<file path="src/rtl/input_conditioner.sv">
// Input conditioner for the up/down counter front-end.
// Synchronises the raw push-button and direction switch to clk_1, debounces
// each one independently, and presents clean levels plus one-cycle edge pulses.
module input_conditioner #(
   parameter int unsigned DEBOUNCE_CYCLES = 500000,
   parameter int unsigned CNT_W           = $clog2(DEBOUNCE_CYCLES + 1)
) (
   input  logic clk_1,
   input  logic rst,
   input  logic x_raw,
   input  logic switch_raw,
   output logic x,
   output logic switch,
   output logic x_rise,
   output logic x_fall,
   output logic switch_chg
);

   localparam int unsigned NumCh = 2;

   // The cycle that moves the FSM into a WAIT state is already the first stable
   // sample, so WAIT accepts on sample DEBOUNCE_CYCLES, when cnt reaches D-2.
   localparam logic [CNT_W-1:0] AcceptCnt =
      (DEBOUNCE_CYCLES >= 2) ? CNT_W'(DEBOUNCE_CYCLES - 2) : '0;
   localparam bit SingleCycle = (DEBOUNCE_CYCLES == 1);

   typedef enum logic [1:0] {
      StStableLo = 2'd0,
      StWaitHi   = 2'd1,
      StStableHi = 2'd2,
      StWaitLo   = 2'd3
   } state_e;

   // Channel 0 is the button, channel 1 is the direction switch.
   logic [NumCh-1:0] raw;
   logic [NumCh-1:0] s1_q;
   logic [NumCh-1:0] s2_q;
   logic [NumCh-1:0] level_q;
   logic [NumCh-1:0] rise_q;
   logic [NumCh-1:0] fall_q;
   state_e           state_q [NumCh];
   logic [CNT_W-1:0] cnt_q   [NumCh];

   assign raw = {switch_raw, x_raw};

   // Two-flop synchroniser per channel.
   always_ff @(posedge clk_1) begin
      if (rst) begin
         s1_q <= '0;
         s2_q <= '0;
      end else begin
         s1_q <= raw;
         s2_q <= s1_q;
      end
   end

   // Debounce FSM per channel; level and pulses are registered on the accept edge.
   always_ff @(posedge clk_1) begin
      if (rst) begin
         level_q <= '0;
         rise_q  <= '0;
         fall_q  <= '0;
         for (int i = 0; i < NumCh; i++) begin
            state_q[i] <= StStableLo;
            cnt_q[i]   <= '0;
         end
      end else begin
         for (int i = 0; i < NumCh; i++) begin
            rise_q[i] <= 1'b0;
            fall_q[i] <= 1'b0;
            case (state_q[i])
               StStableLo: begin
                  if (s2_q[i]) begin
                     cnt_q[i] <= '0;
                     if (SingleCycle) begin
                        state_q[i] <= StStableHi;
                        level_q[i] <= 1'b1;
                        rise_q[i]  <= 1'b1;
                     end else begin
                        state_q[i] <= StWaitHi;
                     end
                  end
               end
               StWaitHi: begin
                  if (!s2_q[i]) begin
                     // Bounce: discard the partial count.
                     state_q[i] <= StStableLo;
                     cnt_q[i]   <= '0;
                  end else if (cnt_q[i] == AcceptCnt) begin
                     state_q[i] <= StStableHi;
                     level_q[i] <= 1'b1;
                     rise_q[i]  <= 1'b1;
                     cnt_q[i]   <= '0;
                  end else begin
                     cnt_q[i] <= cnt_q[i] + CNT_W'(1);
                  end
               end
               StStableHi: begin
                  if (!s2_q[i]) begin
                     cnt_q[i] <= '0;
                     if (SingleCycle) begin
                        state_q[i] <= StStableLo;
                        level_q[i] <= 1'b0;
                        fall_q[i]  <= 1'b1;
                     end else begin
                        state_q[i] <= StWaitLo;
                     end
                  end
               end
               StWaitLo: begin
                  if (s2_q[i]) begin
                     state_q[i] <= StStableHi;
                     cnt_q[i]   <= '0;
                  end else if (cnt_q[i] == AcceptCnt) begin
                     state_q[i] <= StStableLo;
                     level_q[i] <= 1'b0;
                     fall_q[i]  <= 1'b1;
                     cnt_q[i]   <= '0;
                  end else begin
                     cnt_q[i] <= cnt_q[i] + CNT_W'(1);
                  end
               end
               default: begin
                  state_q[i] <= StStableLo;
                  cnt_q[i]   <= '0;
               end
            endcase
         end
      end
   end

   assign x          = level_q[0];
   assign switch     = level_q[1];
   assign x_rise     = rise_q[0];
   assign x_fall     = fall_q[0];
   assign switch_chg = rise_q[1] | fall_q[1];

endmodule

</file>
<file path="config.mk">
export PLATFORM = asap7
export DESIGN_NAME = input_conditioner
export DESIGN_NICKNAME = d
export VERILOG_FILES = /design/src/rtl/input_conditioner.sv
export SDC_FILE = /design/constraint.sdc
export NUM_CORES = 1
export LEC_CHECK = 0
export BUFFER_PORTS_ARGS = -buffer_cell BUFx2_ASAP7_75t_R
export CAP_MARGIN = 20
export CORE_MARGIN = 1
export CORE_UTILIZATION = 25
export CORNER = BC
export CTS_BUF_LIST = BUFx16f_ASAP7_75t_R
export CTS_CLUSTER_DIAMETER = 20
export CTS_CLUSTER_SIZE = 12
export DETAILED_ROUTE_END_ITERATION = 16
export SETUP_SLACK_MARGIN = 30.0
export SYNTH_ARGS = -nofsm -noshare
export SYNTH_HDL_FRONTEND = slang
export SYNTH_SLANG_ARGS = --single-unit
export TNS_END_PERCENT = 10
</file>
<file path="constraint.sdc">
# times in ps, capacitances in fF
create_clock -name clk_1 -period 275 [get_ports clk_1]
set_input_delay 55 -clock clk_1 [delete_from_list [all_inputs] [get_ports clk_1]]
set_output_delay 55 -clock clk_1 [all_outputs]
set_load 2 [all_outputs]
</file>
**Word level (Yosys, flattened, before mapping)**

Memory sizes are Yosys's and may differ from the RTL's.
Cells that the tools add are included.

- Register bits: 10
- Latch bits: 0
- Bits in writable memories: 42
- Memory bits (read-only): 0
- Word-level logic and storage cells: 165
- Memories: 2

Memory list:

| name | words | bits a word | rd ports | clocked after memory_dff | wr ports | line | RTL |
|---|---|---|---|---|---|---|---|
| cnt_q | 2 | 19 | 2 | 0 | 2 | 42 | `logic [CNT_W-1:0] cnt_q [NumCh];` |
| state_q | 2 | 2 | 2 | 0 | 2 | 41 | `state_e state_q [NumCh];` |

- $add $sub $neg: 2
- Multiply operators: 0
- Div/mod/pow operators: 0
- Order comparisons: 0
- Equal/unequal tests: 16
- Shift operators: 0
- Mux-type cells: 104
- Bitwise gates (word level): 29
- Reductions and logical operators: 6

Operator list:

| cell | number |
|---|---|
| 19-bit two-way mux | 16 |
| 1-bit two-way mux | 74 |
| 19-bit by 1-bit adder with 19-bit output (second input constant) | 2 |
| 19-bit equality test (second input constant) | 2 |
| 1-bit bitwise OR | 29 |
| 2-bit two-way mux | 12 |
| 2-bit != test (second input constant) | 8 |
| 5-bit AND reduction | 2 |
| 2-bit equality test (second input constant) | 4 |
| 2-bit by 1-bit equality test with 1-bit output (second input constant) | 2 |
| 2-bit logical NOT | 2 |
| 1-bit one-hot mux with 2 select lines | 2 |
| 2-bit nonzero test | 2 |

**Logic depth before layout (Yosys ltp)**

Gate-level depths: netlist of the first run.

- Depth in word-level cells: 12
- Mapped depth: 7
- Mapped depth without buffers: 5

**Worst setup path before layout of the first run**

Ideal clock, no wire load.

- Kind: flip-flop to flip-flop
- Start: memory cnt_q[1][3] in the netlist's numbering
- End: memory cnt_q[1][12] in the netlist's numbering
- Setup time: 7.0 ps
- Data arrival time: 211.6 ps
- Data required time: 268.0 ps
- Slack: 56.3 ps
- Cell stages (with the launch flop): 7
- Buffers on the path: 1
- Path through: DFFHQNx1 > OR5x2 > OR5x1 > BUFx6f > OR3x1 > OR4x1 > AO21x2

RTL lines:

| element | line |
|---|---|
| start: declaration | 42 |

==> impl_metrics.ini, run 1 <==
[finish]
drive_above_1_share_pct = 20.41
design_area_sq_um = 45.88
final-seq-area_sq_um = 15.16
diodes = 0
area_delta_synth_final_pct = 9.958
multiInputGateArea_sq_um = 23.21
fillers = 703
nNetsFinal = 346

[routing]
wire_per_inst_um = 1.728
drc_errors = 0
ant_nets = 0
vias = 2950
drtIter0Drc = 109
via_per_inst = 6.751
drt-total-wl_um = 755
dr.pass1.iters = 4

[sta]
max_slew_margin_pct = 75.64
drv_slew = 0
period_needed_ps = 234.8
min_period_over_period_pct = 85.37
setup_viol = 0
rsz0062_at_grt = false
hold_viol = 0
final.setup.tns_ps = 0
setup_slack_ps = 40.25
worst_pin_slew_ps = 77.97
fmax_mhz = 4260
clock_skew_ps = 2.505

[clocking]
clk_path_buf_depth = 2
cts_buffers = 5
postCtsSetupBuffers = 0
cts_resized = 0
clk_latency_ps = 32
postCtsHoldBufs = 0
cts_sinks = 52
cts_tree = built
clkSlewWorstSetupHoldPaths_ps = 10
cts-root-buf = BUFx16f
htreeDepth = 2

[synth]
syn_area_per_cell_sq_um = 0.1231
yosysTopAreaCell = DFFHQNx1
synth_top_area_share_pct = 36.34
yosysWarnings = 1
syn_nets = 343
ys_ff_latch = 52
seq_area_frac_synth_pct = 36.34
yosys-top-cells-area = DFFHQNx1 (36%), AND3x1 (5.7%), INVx1 (5.6%), OR3x1 (4.4%), OR4x1 (4.4%)
post_synth_num_cell_types = 36
synthCells = 339
syn_area_sq_um = 41.73

[floorplanning]
io_pins = 9
die_w_um = 14.92
die_h_um = 14.92
coreArea_sq_um = 163.1
start_util_pct = 25.59
dieArea_sq_um = 222.6
rows = 47

[critical_path]
critical_path.max_fanout = 8
cp_cell_sequence = OR5x2 > OR5x1 > OR3x1 > OR4x1 > AO21x2
criticalPathCategory = reg2reg
slowest_delay_ps = 57
crit_family = simple AND/OR/NAND/NOR gates
critPathArrivalTime_ps = 262
worstSetupStartpointType = flop
critical_path_required_ps = 302
cpMaxStageDelayCell = OR5x1
worst_setup_path_end_kind = flop
reg2reg_slack_ps = 40
crit_buf_inv = 0

[grt]
grt_pass1_vias = 2730
overflow = 0
grt_first_pass_wirelength_um = 1243
grt_max_degree = 17
grt_usage_pct = 4.149

[placed_design]
dpl.hpwl_um = 542.8
place_congestion = 0.5338
dpl_cell_area_sq_um = 44.10
post-place-ws_ps = 42.06
io_buffers = 8

[outcome]
status = finished clean

[pwr]
powerDensity_nw_per_um2 = 12900
peakVddDrop_mv = 4.038
leakagePower_nw = 27.46
totalPowerFinal_uw = 591.8

[min_path]
worstHoldPathType = reg2reg

[flow_run]
drv_cap = 0
[per-layer routing]
metal  GRT usage, %  wire (um)  vias to the layer above
M7                0          0                        -
M6                0          0                        0
M5            1.406         15                        0
M4           0.5441         40                       11
M3            8.231        364                      118
M2            9.936        334                     1609
M1                -          -                     1212
[synth_stat cells]
library cell	number
BUFx6f	1
AND2x2	17
DFFHQNx1	52
NOR3x1	4
BUFx3	1
NAND3x1	1
AOI21x1	3
OR5x1	15
NOR2x1	13
INVx1	53
OR2x2	4
OR4x1	18
AND4x1	14
AO221x1	1
XOR2x2	1
OR3x1	21
AOI211x1	2
AO21x2	1
AND4x2	2
AO21x1	18
XNOR2x1	1
AO32x1	5
AO31x2	3
OR2x4	1
OA211x2	6
OR4x2	1
OA31x2	2
OR3x4	2
BUFx2	11
OA21x2	4
OAI21x1	3
OR5x2	1
XNOR2x2	8
AND5x1	4
AND3x1	27
NAND2x1	18
[worst paths after layout]
kind	endpoint	depth (start not counted)	from
min	s2_q[0]	1	s1_q[0]
max reg2reg	cnt_q[1][12]	5	cnt_q[1][3]
min reg2reg	s2_q[0]	1	s1_q[0]
max	cnt_q[1][12]	5	cnt_q[1][3]
[sequential cells by signal, indices dropped and copies added (netlist names)]
signal and cells:
level_q 2, s1_q 2, fall_q 2, s2_q 2
rise_q 2, state_q 4, cnt_q 38
[through the flow]
stage	hold WS, ps	cells	utilization [%]
5_1_grt	34.29	437	28.13
6_report	33.25	437	28.13
4_1_cts	33.39	437	28.13
2_1_floorplan	32.84	339	-
3_3_place_gp	32.99	429	27.04
3_5_place_dp	33.07	429	27.04
[cell families (layout without fill, tap and decap cells)]
family                 Yosys count  after routing  synth area share (%)
buffers and inverters           66             70                 8.036
flip-flops                      52             52                 36.34
XOR/XNOR                        10             10                 3.878
AND/OR/NAND/NOR                163            163                 38.09
AO/OA/AOI/OAI                   48             48                 13.66
[report_power, final]
| part | switching, mW | total (mW) | internal (mW) |
|---|---|---|---|
| sequential | 0.00199 | 0.291 | 0.289 |
| combinational | 0.0125 | 0.0211 | 0.00856 |
| clock | 0.111 | 0.280 | 0.169 |
| total | 0.125 | 0.592 | 0.466 |
[layout by cell type (no fill, tap or decap), drive strengths merged, types with 4 or more instances in the layout]
| cell type | n |
|---|---|
| OR4 | 19 |
| AO21 | 19 |
| AND4 | 16 |
| OR5 | 16 |
| AND5 | 4 |
| DFFHQN | 52 |
| AND3 | 27 |
| OR2 | 5 |
| AND2 | 17 |
| XNOR2 | 9 |
| BUF | 14 |
| AO32 | 5 |
| NOR2 | 13 |
| NAND2 | 18 |
| OA21 | 4 |
| NOR3 | 4 |
| OA211 | 6 |
| INV | 56 |
| OR3 | 23 |
[cell type report]
cell class              count  share of cell area (%)
clock inverters             3                  0.3813
multi-input cells         221                   50.59
clock buffers               5                   3.495
inverters                  53                   5.052
well taps                  94                   5.974
flip-flops and latches     52                   33.05
repair buffers              9                   1.462
Note: power is estimated with default switching activity, not from simulation.
==> run 2: changes to the inputs <==
--- a/config.mk
+++ b/config.mk
@@ -10,7 +10,7 @@
 export CORE_MARGIN = 1
 export CORE_UTILIZATION = 25
 export CORNER = BC
-export CTS_BUF_LIST = BUFx16f_ASAP7_75t_R
+export CTS_BUF_LIST = BUFx8_ASAP7_75t_R
 export CTS_CLUSTER_DIAMETER = 20
 export CTS_CLUSTER_SIZE = 12
 export DETAILED_ROUTE_END_ITERATION = 16
==> run 2 against run 1 <==
Flip-flop and latch count unchanged. Critical path type unchanged. Highest routed layer unchanged. Wire length down 0.53%. Clock skew down 0.27 ps.
==> impl_metrics.ini, run 2 (same netlist as run 1, synthesis figures left out) <==
[outcome]
status = finished clean

[min_path]
worstHoldPathType = in2reg
holdPathEnd = s1_q[0]
worstHoldStart = x_raw
hold_path_depth = 2

[clocking]
clk_path_buf_depth = 2
cts_sinks = 52
htreeDepth = 2
cts_resized = 0
clkSlewWorstSetupHoldPaths_ps = 15
postCtsHoldBufs = 0
clk_latency_ps = 38
cts_tree = built
cts_buffers = 5
postCtsSetupBuffers = 0
cts-root-buf = BUFx8

[placed_design]
post-place-ws_ps = 42.06
dpl.hpwl_um = 542.8
dpl_cell_area_sq_um = 44.10
io_buffers = 8
place_congestion = 0.5338

[finish]
final_cell_mix = INVx1 (53), DFFHQNx1 (52), AND3x1 (27), OR3x1 (21)
regMostFlops = cnt_q
diodes = 0
design_area_sq_um = 45.27
reg.largest.list = cnt_q: 38 flops, state_q: 4 flops
largest_reg_flops = 38
drive_above_1_share_pct = 20.41
area_delta_synth_final_pct = 8.490
nNetsFinal = 346
final_common_cell = INVx1

[sta]
clock_skew_ps = 2.232
drv_slew = 0
hold_viol = 0
period_needed_ps = 233.8
setup_viol = 0
fmax_mhz = 4276
min_period_over_period_pct = 85.03
final.setup.tns_ps = 0
worst_pin_slew_ps = 78.30
setup_slack_ps = 41.16
max_slew_margin_pct = 75.53
rsz0062_at_grt = false

[routing]
via_per_inst = 6.682
drt-total-wl_um = 751
drc_errors = 0
m2_length_um = 335
vias = 2920
maxUsedRoutingLayer = M5
m4_length_um = 37
ant_nets = 0
dr.pass1.iters = 4
drtIter0Drc = 94
m3_length_um = 363
wire_per_inst_um = 1.719

[critical_path]
criticalPathCategory = reg2reg
r2r-end = cnt_q[1][12]
critical_path_required_ps = 310
critPathArrivalTime_ps = 269
reg2reg_slack_ps = 41
cpMaxStageDelayCell = OR5x1
worstSetupStartpointType = flop
critical_path.max_fanout = 8
slowest_delay_ps = 57
worst_setup_path_end_kind = flop
r2r_start = cnt_q[1][2]
cp_cell_sequence = OR5x2 > OR5x1 > OR3x1 > OR4x1 > AO21x2
r2r_cells = 5

[floorplanning]
die_w_um = 14.92
rows = 47
coreArea_sq_um = 163.1
die_h_um = 14.92
dieArea_sq_um = 222.6
io_pins = 9
start_util_pct = 25.59

[grt]
grt_max_degree = 17
grt_pass1_vias = 2737
grt_usage_pct = 4.165
overflow = 0
grt_first_pass_wirelength_um = 1246

[flow_run]
drv_cap = 0

[pwr]
peakVddDrop_mv = 2.998
leakagePower_nw = 26.71
powerDensity_nw_per_um2 = 11200
[run 2: cell types whose count changed in the layout (fill, tap and decap cells not counted)]
cell	delta
BUFx16f	-5
BUFx8	+6
INVx2	-1
[run 2: cell type report]
cell class	count	area, sq um
Tap cell	94	2.741
Inverter	53	2.318
Sequential cell	52	15.16
Fill cell	709	117.8
Timing Repair Buffer	9	0.6707
Clock inverter	2	0.1166
Multi-Input combinational cell	221	23.21
Clock buffer	6	1.050
[run 2: power by group]
group	switching [mW]	internal, mW	leakage [nW]	total, mW
combinational	0.0125	0.00856	17.2	0.0211
clock	0.0959	0.101	0.978	0.197
sequential	0.00199	0.287	8.56	0.289
[run 2: how the worst max path moves through the flow]
| stage | startpoint | endpoint | cells past startpoint |
|---|---|---|---|
| finish | cnt_q[1][2] | cnt_q[1][12] | 5 |
| global route | cnt_q[1][3] | cnt_q[1][12] | 5 |
| CTS | cnt_q[1][2] | cnt_q[1][12] | 5 |
| detailed placement | cnt_q[1][2] | cnt_q[1][12] | 5 |
| global placement | cnt_q[1][3] | cnt_q[1][12] | 5 |
| floorplan | cnt_q[1][3] | cnt_q[1][12] | 6 |
[run 2: per-stage QoR]
stage / power (mW) / hold slack [ps] / utilization (%) / cells
floorplan: 0.3166 / 32.84 / - / 339
global placement: 0.3197 / 32.99 / 27.04 / 429
detailed placement: 0.3197 / 33.07 / 27.04 / 429
CTS: 0.5120 / 29.05 / 27.76 / 437
global route: 0.5198 / 28.32 / 27.76 / 437
finish: 0.5071 / 29.47 / 27.76 / 437
[run 2: worst max-delay path: cells and delay by family (launching register included)]
family | cells | cell delay (ps)
simple gates | 4 | 162
compound gates | 1 | 17
flops | 1 | 50
[run 2: routing by layer]
layer | track usage (%) | vias up
M5 | 1.406 | 0
M4 | 0.5967 | 9
M6 | 0 | 0
M7 | 0 | -
M3 | 8.217 | 103
M1 | - | 1212
M2 | 9.984 | 1596
